File: src/rtl/pc_stage.sv
// pc_stage: holds the architectural PC, offers it to fetch, and computes the next PC on retire.
// Optional feature macro PC_PERF_CNT_EN adds 64-bit InstCnt/StallCnt performance counters.
`timescale 1ns/1ps
`ifndef DATA_WIDTH
`define DATA_WIDTH 32
`endif

module pc_stage #(
  parameter logic [`DATA_WIDTH-1:0] RESET_PC = 32'h8000_0000,
  parameter int                     PCSRC_W  = 3
) (
  input  logic                   clk,
  input  logic                   resetn,
  input  logic                   Iready,
  output logic                   Pvalid,
  output logic [`DATA_WIDTH-1:0] PC,
  input  logic                   Wvalid,
  output logic                   Pready,
  input  logic [PCSRC_W-1:0]     PCSrc,
  input  logic                   BranchTaken,
  input  logic [`DATA_WIDTH-1:0] Target,
  input  logic [`DATA_WIDTH-1:0] Mtvec,
  input  logic [`DATA_WIDTH-1:0] Mepc,
  input  logic                   Halt,
  output logic                   Halted,
  output logic                   PCerr
`ifdef PC_PERF_CNT_EN
  ,
  output logic [63:0]            InstCnt,
  output logic [63:0]            StallCnt
`endif
);

  localparam logic [PCSRC_W-1:0] SRC_BRANCH = PCSRC_W'(1);
  localparam logic [PCSRC_W-1:0] SRC_JAL    = PCSRC_W'(2);
  localparam logic [PCSRC_W-1:0] SRC_JALR   = PCSRC_W'(3);
  localparam logic [PCSRC_W-1:0] SRC_TRAP   = PCSRC_W'(4);
  localparam logic [PCSRC_W-1:0] SRC_MRET   = PCSRC_W'(5);

  typedef enum logic [1:0] {BOOT, ISSUE, WAIT, HALT} state_t;

  state_t                 state;
  logic [`DATA_WIDTH-1:0] pcPlus4;
  logic [`DATA_WIDTH-1:0] nextPc;
  logic                   misaligned;
  logic                   retire;

  assign pcPlus4    = PC + `DATA_WIDTH'(4);
  assign misaligned = |nextPc[1:0];
  assign retire     = (state == WAIT) && Wvalid && Pready;

  // Unlisted select codes fall through to the sequential PC.
  always_comb begin
    nextPc = pcPlus4;
    case (PCSrc)
      SRC_BRANCH: if (BranchTaken) nextPc = Target;
      SRC_JAL:    nextPc = Target;
      SRC_JALR:   nextPc = Target & ~`DATA_WIDTH'(1);
      SRC_TRAP:   nextPc = Mtvec & ~`DATA_WIDTH'(3);
      SRC_MRET:   nextPc = Mepc;
      default:    ;
    endcase
  end

  always_ff @(posedge clk) begin
    if (!resetn) begin
      state  <= BOOT;
      PC     <= RESET_PC;
      Pvalid <= 1'b0;
      Pready <= 1'b0;
      Halted <= 1'b0;
      PCerr  <= 1'b0;
    end else begin
      case (state)
        BOOT: begin
          state  <= ISSUE;
          Pvalid <= 1'b1;
        end
        ISSUE: begin
          if (Pvalid && Iready) begin
            state  <= WAIT;
            Pvalid <= 1'b0;
            Pready <= 1'b1;
          end
        end
        WAIT: begin
          if (retire) begin
            Pready <= 1'b0;
            // An ebreak takes priority over any misalignment of the would-be next PC.
            if (Halt) begin
              state  <= HALT;
              Halted <= 1'b1;
            end else if (misaligned) begin
              state  <= HALT;
              Halted <= 1'b1;
              PCerr  <= 1'b1;
            end else begin
              state  <= ISSUE;
              PC     <= nextPc;
              Pvalid <= 1'b1;
            end
          end
        end
        default: ;
      endcase
    end
  end

`ifdef PC_PERF_CNT_EN
  always_ff @(posedge clk) begin
    if (!resetn) begin
      InstCnt  <= 64'd0;
      StallCnt <= 64'd0;
    end else begin
      if (retire && !Halt)
        InstCnt <= InstCnt + 64'd1;
      if (state == ISSUE && !Iready)
        StallCnt <= StallCnt + 64'd1;
    end
  end
`endif

endmodule

File: config.mk
export PLATFORM = asap7
export DESIGN_NAME = pc_stage
export DESIGN_NICKNAME = d
export VERILOG_FILES = /design/src/rtl/pc_stage.sv
export SDC_FILE = /design/constraint.sdc
export NUM_CORES = 1
export LEC_CHECK = 0
export BUFFER_PORTS_ARGS = -buffer_cell BUFx3_ASAP7_75t_R
export CORE_UTILIZATION = 47
export CORNER = WC
export CTS_CLUSTER_SIZE = 10
export DETAILED_ROUTE_END_ITERATION = 8
export HOLD_SLACK_MARGIN = 8.0
export PLACE_DENSITY = 0.82
export SLEW_MARGIN = 0
export SYNTH_ARGS = -nofsm -noshare
export SYNTH_HDL_FRONTEND = slang
export SYNTH_SLANG_ARGS = --single-unit
export TNS_END_PERCENT = 5
File: constraint.sdc
# times in ps, capacitances in fF
create_clock -name clk -period 530 [get_ports clk]
set_clock_uncertainty 15 [all_clocks]
set_input_delay 159 -clock clk [delete_from_list [all_inputs] [get_ports clk]]
set_output_delay 159 -clock clk [all_outputs]
set_load 1 [all_outputs]
==> reports/qor.yml, run 1 <==
final_layout:
  area_growth_syn_to_layout_pct: 28.2
  fillers: 545
  antenna_cells: 0
  layout-drive-gt1-share: 0.547
  layout_commonest_cell: "BUFx3"
  final_cell_mix: "BUFx3, INVx1, OR3x1"
  fin_nets: 627
  fin_cells: 597
die:
  rows: 37
  dieHeight_um: 12.1
  num_io_pins: 141
  core_um2: 100
  initial_core_util: 0.478
  die_w_um: 12.1
  die_area_um2: 146
logic_synthesis:
  synth_flop_cell: "DFFHQNx1"
  synth_area_leaders: "DFFHQNx1, AO222x2, OR3x1"
  ys_async_sr_fraction: 0
  syn_avg_cell_area_um2: 0.121
  synth_adder_area_share: 0
  netlist_area_um2: 48.0
  ys_ff_latch: 38
  netlist.area_leader.share: 0.231
  synth_comb_area_leader: "compound AO/OA/AOI/OAI gates"
  yosysSeqAreaShare: 0.231
  synth.distinct_cells: 38
  synth_fp_nets: 502
  synth_compound_area_frac: 0.362
  synth-xor-area-share: 0.00669
  synth-simple-area-share: 0.279
  synth_warnings: 1
  yosysTopAreaCell: "DFFHQNx1"
  syn_inst: 397
cts:
  cts_made_buffers: 5
  tritoncts: "done"
  hold_buffers: 0
  ctsResizeCount: 0
  clkSinkCount: 38
  cts_buffer_depth: 2
  root_buffer: "BUFx2"
  clkTransAtPathRegs_ps: 56
  clk_latency_ps: 82
  postCtsSetupBuffers: 0
  htree_levels: 2
routing:
  vias: 4569
  firstDrtPassIters: 4
  ant_nets: 0
  routed_wirelength_um: 1320
  drt_iter0_markers: 94
  drcViolationCount: 0
  wl_per_cell_um: 2.21
  vias_per_cell: 7.65
critical_path:
  slowest_delay_ps: 112
  rrSetupSlack_ps: 43
  worstSetupStartpointType: "flop"
  cp_cell_sequence: "OR5x1 > BUFx2 > NOR3x1 > AND4x1 > OA211x2 > OA221x2"
  path_class: "reg2reg"
  end_kind: "flop"
  critPathArrivalTime_ps: 534
  cpMaxStageDelayCell: "DFFHQNx1"
  critPathBufInv: 1
  cpLargestDelayFamily: "simple AND/OR/NAND/NOR gates"
  worstPathMaxFanout: 8
  cp.required_ps: 577
timing:
  hold_violations: 0
  finalCritPeriodShare: 0.919
  timing.fmax_mhz: 2050
  period_needed_ps: 487
  relSlewSlack: 0.560
  setup_viol: 0
  slew_viol_final: 0
  holdWs_ps: 83.9
  worst_pin_slew_ps: 141
  rsz0062_at_grt: "false"
place:
  place_hpwl_um: 1070
  place_congestion: 0.575
  port_buffers: 138
  place_inst: 589
power_and_ir_drop:
  pwr-share-seq: 0.471
  p_int_uw: 103
  clkPwrFrac: 0.234
  pwr-share-comb: 0.295
  powerDensity_nw_per_um2: 2330
  switching_power_uw: 39.3
  p_leak_uw: 0.863
  swShare: 0.274
  ir_worst_vdd_uv: 892
run_status:
  status: "finished, final reports clean"
global_route:
  grt_util_all_layers: 0.107
  grt_pass1_wl_um: 2080
  grt_max_degree: 34
  grt_overflow: 0
  first_global_vias: 4426
min_path:
  hold_class: "reg2reg"
run:
  cap_violations: 0
==> cell usage after synthesis, types with 3 or more instances <==
library cell	number
DFFHQNx1	38
NOR3x1	3
OR3x1	43
AOI211x1	7
AO222x2	26
BUFx4f	3
AO32x1	12
BUFx3	6
NAND2x1	6
AND3x1	15
BUFx6f	3
BUFx2	34
OA21x2	12
AO221x1	5
OA221x2	10
AND2x2	30
NOR2x1	14
OR4x1	9
AO33x2	3
OR2x2	8
INVx1	46
OR5x1	3
OA211x2	10
OAI21x1	5
AND5x1	4
AO21x1	22
AND4x1	3
==> state kept, by name (all words and copies together) (netlist names) <==
name	count
Halted	1
PC	32
state	2
Pready	1
Pvalid	1
PCerr	1
==> per-stage QoR <==
| stage | area [um2] | util | worst slack, ps | total power (uW) | TNS [ps] |
|---|---|---|---|---|---|
| final | 61.5 | 0.613 | 42.7 | 143 | 0 |
| after floorplan | 48.0 | - | -5.37 | 94.5 | -39.9 |
| after global placement | 60.9 | 0.607 | 5.71 | 112 | 0 |
| after CTS | 61.5 | 0.613 | 47.3 | 143 | 0 |
| after global routing | 61.5 | 0.613 | 26.8 | 147 | 0 |
| after detailed placement | 60.9 | 0.607 | 0.128 | 112 | 0 |
==> worst paths after layout <==
check | from | end | cells after the start
max | PC[3] | PC[27] | 6
min reg2reg | PC[1] | PC[1] | 2
max reg2reg | PC[3] | PC[27] | 6
min | PC[1] | PC[1] | 2
==> power groups by stage <==
| stage | sequential (uW) | clock, uW | combinational (uW) |
|---|---|---|---|
| 6_report | 67.5 | 33.5 | 42.3 |
| 5_1_grt | 67.6 | 35.6 | 43.9 |
| 3_3_place_gp | 70.4 | 0 | 41.5 |
| 3_5_place_dp | 70.5 | 0 | 42.0 |
| 4_1_cts | 67.5 | 33.6 | 42.1 |
| 2_1_floorplan | 70.4 | 0 | 24.1 |
==> kinds of logic after synthesis <==
kind of cell | count (synthesis)
xor gates and xnor gates | 2
and+or+nand+nor | 144
DFF | 38
AOI/OAI and AO/OA | 121
buffers and inverters | 92
==> final cells by class <==
cell class | instances | area, um2 | area share
multi-input cells | 267 | 31.1 | 0.506
inverters | 46 | 2.01 | 0.0327
clock inverters | 1 | 0.0729 | 0.00119
flip-flops and latches | 38 | 11.1 | 0.180
well taps | 74 | 2.16 | 0.0351
clock buffers | 7 | 0.510 | 0.00830
repair buffers | 164 | 14.6 | 0.237
==> metal layers <==
metal,vias to the layer above,global-route usage,routed length (um)
M5,0,0.0517,100
M4,100,0.0276,140
M3,331,0.214,630
M7,-,0,0
M6,0,0,0
M1,1746,-,-
M2,2392,0.230,445
==> worst register-to-register path, stage by stage, from the launching register on <==
cell and delay, ps:
DFFHQNx1 112, OR5x1 84, BUFx2 55, NOR3x1 57, AND4x1 69, OA211x2 44, OA221x2 32
No activity file was read; power rests on OpenSTA's default activity.
==> inputs of run 2 (changes only) <==
==> constraint.sdc (replaced) <==
# times in ps, capacitances in fF
create_clock -name clk -period 530 [get_ports clk]
set_clock_uncertainty 15 [all_clocks]
set_input_delay 79.5 -clock clk [delete_from_list [all_inputs] [get_ports clk]]
set_output_delay 79.5 -clock clk [all_outputs]
set_load 1 [all_outputs]
==> reports/qor.yml, run 2 (synthesized netlist as in run 1, its figures left out) <==
run_status:
  status: "finished, final reports clean"
final_layout:
  largest_reg_flops: 32  # unchanged
  fin_nets: 615  # -1.9%
  fin_cells: 585  # -2.0%
  regMostFlops: "PC"
  layout_commonest_cell: "BUFx3"
  antenna_cells: 0  # unchanged
  finish.utilization: 0.599  # -0.0138
  fillers: 527  # -3.3%
  layout-drive-gt1-share: 0.534  # -0.0126
  area_growth_syn_to_layout_pct: 25.4
  final_cell_mix: "BUFx3, INVx1, OR3x1"
  top_regs: "PC (32), state (2)"
global_route:
  m3_usage: 0.221  # +0.00682
  grt_overflow: 0  # unchanged
  grt_util_all_layers: 0.108  # +0.000599
  grt_max_degree: 48  # +41%
  m2_usage: 0.230  # +0.000584
  grt.busiest_layer: "M2"
  grt_pass1_wl_um: 2090  # +0.29%
  use_m4: 0.0292  # +0.00162
  first_global_vias: 4396  # -0.68%
routing:
  vias: 4624  # +1.2%
  firstDrtPassIters: 4  # unchanged
  wl_per_cell_um: 2.28  # +3.3%
  routed_wirelength_um: 1330  # +1.2%
  drt_iter0_markers: 148  # +57%
  drcViolationCount: 0  # unchanged
  ant_nets: 0  # unchanged
  vias_per_cell: 7.90  # +3.3%
place:
  place_inst: 577  # -2.0%
  port_buffers: 138  # unchanged
  place_hpwl_um: 1040  # -3.3%
  place_congestion: 0.561  # -2.4%
timing:
  timing.fmax_mhz: 1990  # -3.2%
  hold_violations: 0  # unchanged
  rsz0062_at_grt: "false"
  finalCritPeriodShare: 0.949  # +0.0300
  tns_ps: 0  # unchanged
  relSlewSlack: 0.393  # -0.167
  setup_viol: 0  # unchanged
  slew_viol_final: 0  # unchanged
  worst_pin_slew_ps: 194  # +53.5 ps
  period_needed_ps: 503  # +15.9 ps
critical_path:
  critPathArrivalTime_ps: 571  # +37 ps
  worstSetupStartpointType: "flop"
  cp.required_ps: 598  # +21 ps
  path_class: "reg2reg"
  end_kind: "flop"
  worstPathMaxFanout: 11  # +3
cts:
  postCtsSetupBuffers: 0  # unchanged
  clkSinkCount: 38  # unchanged
  cts_buffer_depth: 2  # unchanged
  tritoncts: "done"
  htree_levels: 2  # unchanged
  root_buffer: "BUFx2"
  hold_buffers: 0  # unchanged
  cts_made_buffers: 5  # unchanged
  ctsResizeCount: 0  # unchanged
  clkTransAtPathRegs_ps: 56  # about the same
  clk_latency_ps: 82  # about the same
min_path:
  hold_class: "in2reg"
die:
  initial_core_util: 0.478  # unchanged
  die_w_um: 12.1  # unchanged
  rows: 37  # unchanged
  num_io_pins: 141  # unchanged
  dieHeight_um: 12.1  # unchanged
  die_area_um2: 146  # unchanged
  core_um2: 100  # unchanged
power_and_ir_drop:
  powerDensity_nw_per_um2: 2350  # +0.99%
  p_leak_uw: 0.825  # -4.3%
  design_power_total_uw: 141  # -1.3%
  ir_worst_vdd_uv: 914  # +2.4%
run:
  cap_violations: 0  # unchanged
## run 2: changes by cell type in the layout (fill, tap and decap cells not counted)
cell and delta:
AND3x2 -1, BUFx6f -7, BUFx2 -6, BUFx3 +1
AND3x1 +1
## run 2: critical path: stages, from the launching register on
cell and delay (ps):
DFFHQNx1 104, OR5x1 107, OR3x1 102, OR4x1 70
OA211x2 56, OA221x2 48
## run 2: path summary, 6_finish.rpt
| kind | start | endpoint | slack, ps | depth (start not counted) |
|---|---|---|---|---|
| worst max register to register | PC[5] | PC[27] | 27 | 5 |
| worst min-delay path | Iready | Pvalid | 40 | 4 |
| worst max-delay path | PC[5] | PC[27] | 27 | 5 |
| worst min register to register | PC[1] | PC[1] | 85 | 2 |
## run 2: power by group
| group | switching [uW] | total [uW] | internal [uW] |
|---|---|---|---|
| Combinational | 16.0 | 40.5 | 23.7 |
| Sequential | 0.572 | 67.5 | 66.9 |
| Clock | 22.4 | 33.4 | 11.0 |
## run 2: layout make-up
cell class,instances,area (um2),share of cell area
Clock buffer,7,0.510,0.00849
Clock inverter,1,0.0729,0.00121
Inverter,46,2.01,0.0335
Multi-Input combinational cell,267,31.1,0.517
Sequential cell,38,11.1,0.184
Tap cell,74,2.16,0.0359
Timing Repair Buffer,152,13.2,0.220
## run 2: per-stage QoR
stage / hold slack (ps) / setup WS [ps] / cell area [um2]
2_1_floorplan: 80.6 / 59.9 / 48.0
3_3_place_gp: 82.0 / 40.7 / 59.5
3_5_place_dp: 84.9 / 36.5 / 59.5
4_1_cts: 39.3 / 30.4 / 60.1
5_1_grt: 37.3 / 18.5 / 60.1
6_report: 40.3 / 26.8 / 60.1
## run 2: routing by layer
metal	up-vias	share of wire	routed length, um
M1	1722	-	-
M2	2406	0.34	459
M3	399	0.48	646
M4	97	0.11	143
M5	0	0.062	83
M6	0	0	0
M7	-	0	0
==> inputs of run 3 (changes only) <==
--- a/config.mk
+++ b/config.mk
@@ -8,6 +8,7 @@
 export BUFFER_PORTS_ARGS = -buffer_cell BUFx3_ASAP7_75t_R
 export CORE_UTILIZATION = 47
 export CORNER = WC
+export CTS_BUF_LIST = BUFx8_ASAP7_75t_R
 export CTS_CLUSTER_SIZE = 10
 export DETAILED_ROUTE_END_ITERATION = 8
 export HOLD_SLACK_MARGIN = 8.0
==> reports/qor.yml, run 3 (synthesized netlist as in run 1, its figures left out) <==
critical_path:
  cpMaxStageDelayCell: "OR5x1"
  cpLargestDelayFamily: "simple AND/OR/NAND/NOR gates"
  path_class: "reg2reg"
  slowest_delay_ps: 106  # about the same
  cp_cell_sequence: "OR5x1 > OR3x1 > OR4x1 > OA211x2 > OA221x2"
  end_kind: "flop"
  worstPathMaxFanout: 11  # unchanged
  cp.required_ps: 578  # -20 ps
  critPathBufInv: 0  # unchanged
  critPathArrivalTime_ps: 548  # -23 ps
  worstSetupStartpointType: "flop"
timing:
  setup_ws_ps: 29.3  # +2.49 ps
  hold_violations: 0  # unchanged
  period_needed_ps: 501  # -2.49 ps
  finalCritPeriodShare: 0.945  # -0.00469
  worst_pin_slew_ps: 194  # -0.117 ps
  tns_ps: 0  # unchanged
  timing.fmax_mhz: 2000  # +0.50%
  relSlewSlack: 0.393  # about the same
  slew_viol_final: 0  # unchanged
  setup_viol: 0  # unchanged
  rsz0062_at_grt: "false"
cts:
  hold_buffers: 0  # unchanged
  ctsResizeCount: 0  # unchanged
  postCtsSetupBuffers: 0  # unchanged
  tritoncts: "done"
  cts_buffer_depth: 2  # unchanged
  cts_made_buffers: 5  # unchanged
  clkSinkCount: 38  # unchanged
  htree_levels: 2  # unchanged
  clkTransAtPathRegs_ps: 23  # -33 ps
  clk_latency_ps: 68  # -14 ps
  root_buffer: "BUFx8"
global_route:
  grt_max_degree: 48  # unchanged
  grt_overflow: 0  # unchanged
  grt_pass1_wl_um: 2090  # +0.24%
  first_global_vias: 4401  # +0.11%
  grt_util_all_layers: 0.108  # +0.000379
final_layout:
  regMostFlops: "PC"
  largest_reg_flops: 32  # unchanged
  layout_commonest_cell: "BUFx3"
  final_cell_mix: "BUFx3, INVx1, OR3x1"
  fin_nets: 615  # unchanged
  top_regs: "PC (32), state (2)"
  antenna_cells: 0  # unchanged
  layout-drive-gt1-share: 0.530  # -0.00391
  area_growth_syn_to_layout_pct: 26.3
run_status:
  status: "finished, final reports clean"
die:
  initial_core_util: 0.478  # unchanged
  num_io_pins: 141  # unchanged
  dieHeight_um: 12.1  # unchanged
  core_um2: 100  # unchanged
  die_area_um2: 146  # unchanged
  rows: 37  # unchanged
  die_w_um: 12.1  # unchanged
power_and_ir_drop:
  p_leak_uw: 0.836  # +1.3%
  powerDensity_nw_per_um2: 2610  # +11%
  ir_worst_vdd_uv: 1140  # +24%
routing:
  routed_wirelength_um: 1330  # -0.15%
  maxUsedRoutingLayer: "M5"
  m2_length_um: 440  # -4.1%
  ant_nets: 0  # unchanged
  wl_m4_um: 157  # +9.8%
  wl_m3_um: 653  # +1.1%
  drcViolationCount: 0  # unchanged
  vias_per_cell: 7.92  # +0.22%
  vias: 4634  # +0.22%
  wl_per_cell_um: 2.28  # -0.15%
  firstDrtPassIters: 4  # unchanged
  drt_iter0_markers: 174  # +18%
run:
  cap_violations: 0  # unchanged
place:
  post-place-ws_ps: 36.5  # unchanged
  port_buffers: 138  # unchanged
  place_hpwl_um: 1040  # unchanged
  place_congestion: 0.561  # unchanged
min_path:
  hold_class: "in2reg"
[run 3: cell count changes in the layout (fill, tap and decap cells not counted), sizes merged]
cell / change
BUF: -2
INV: +2
[run 3: routing by layer]
layer | vias to the layer above | global-route usage
M1 | 1722 | -
M2 | 2378 | 0.230
M3 | 437 | 0.224
M4 | 97 | 0.0286
M5 | 0 | 0.0425
M6 | 0 | 0
M7 | - | 0
[run 3: worst min-delay path, stage by stage]
cell,delay [ps]
BUFx3,18
NAND2x1,11
AO21x1,29
AND3x1,24
[run 3: worst paths after layout]
kind | cells past startpoint | end | start | slack [ps]
max | 5 | PC[27] | PC[5] | 29
max reg2reg | 5 | PC[27] | PC[5] | 29
min reg2reg | 2 | PC[1] | PC[1] | 85
min | 4 | Pvalid | Iready | 60
[run 3: stage by stage]
stage	utilization	instances	instance area (um2)	hold WS [ps]	power (uW)
after floorplan	-	397	48.0	80.6	94.5
after global placement	0.593	577	59.5	82.0	110
after detailed placement	0.593	577	59.5	84.9	111
after CTS	0.604	585	60.6	59.1	158
after global routing	0.604	585	60.6	60.5	162
final	0.604	585	60.6	59.7	158
[run 3: report_power, final]
part | leakage, uW | switching (uW) | internal (uW)
Clock | 0.0183 | 23.3 | 26.3
Combinational | 0.721 | 16.0 | 23.7
Sequential | 0.0971 | 0.573 | 67.5
[run 3: final cells by class]
| class | count | area [um2] |
|---|---|---|
| clock buffers | 5 | 0.875 |
| repair buffers | 152 | 13.2 |
| multi-input cells | 267 | 31.1 |
| well taps | 74 | 2.16 |
| inverters | 46 | 2.01 |
| fillers | 528 | 39.8 |
| flip-flops and latches | 38 | 11.1 |
| clock inverters | 3 | 0.160 |
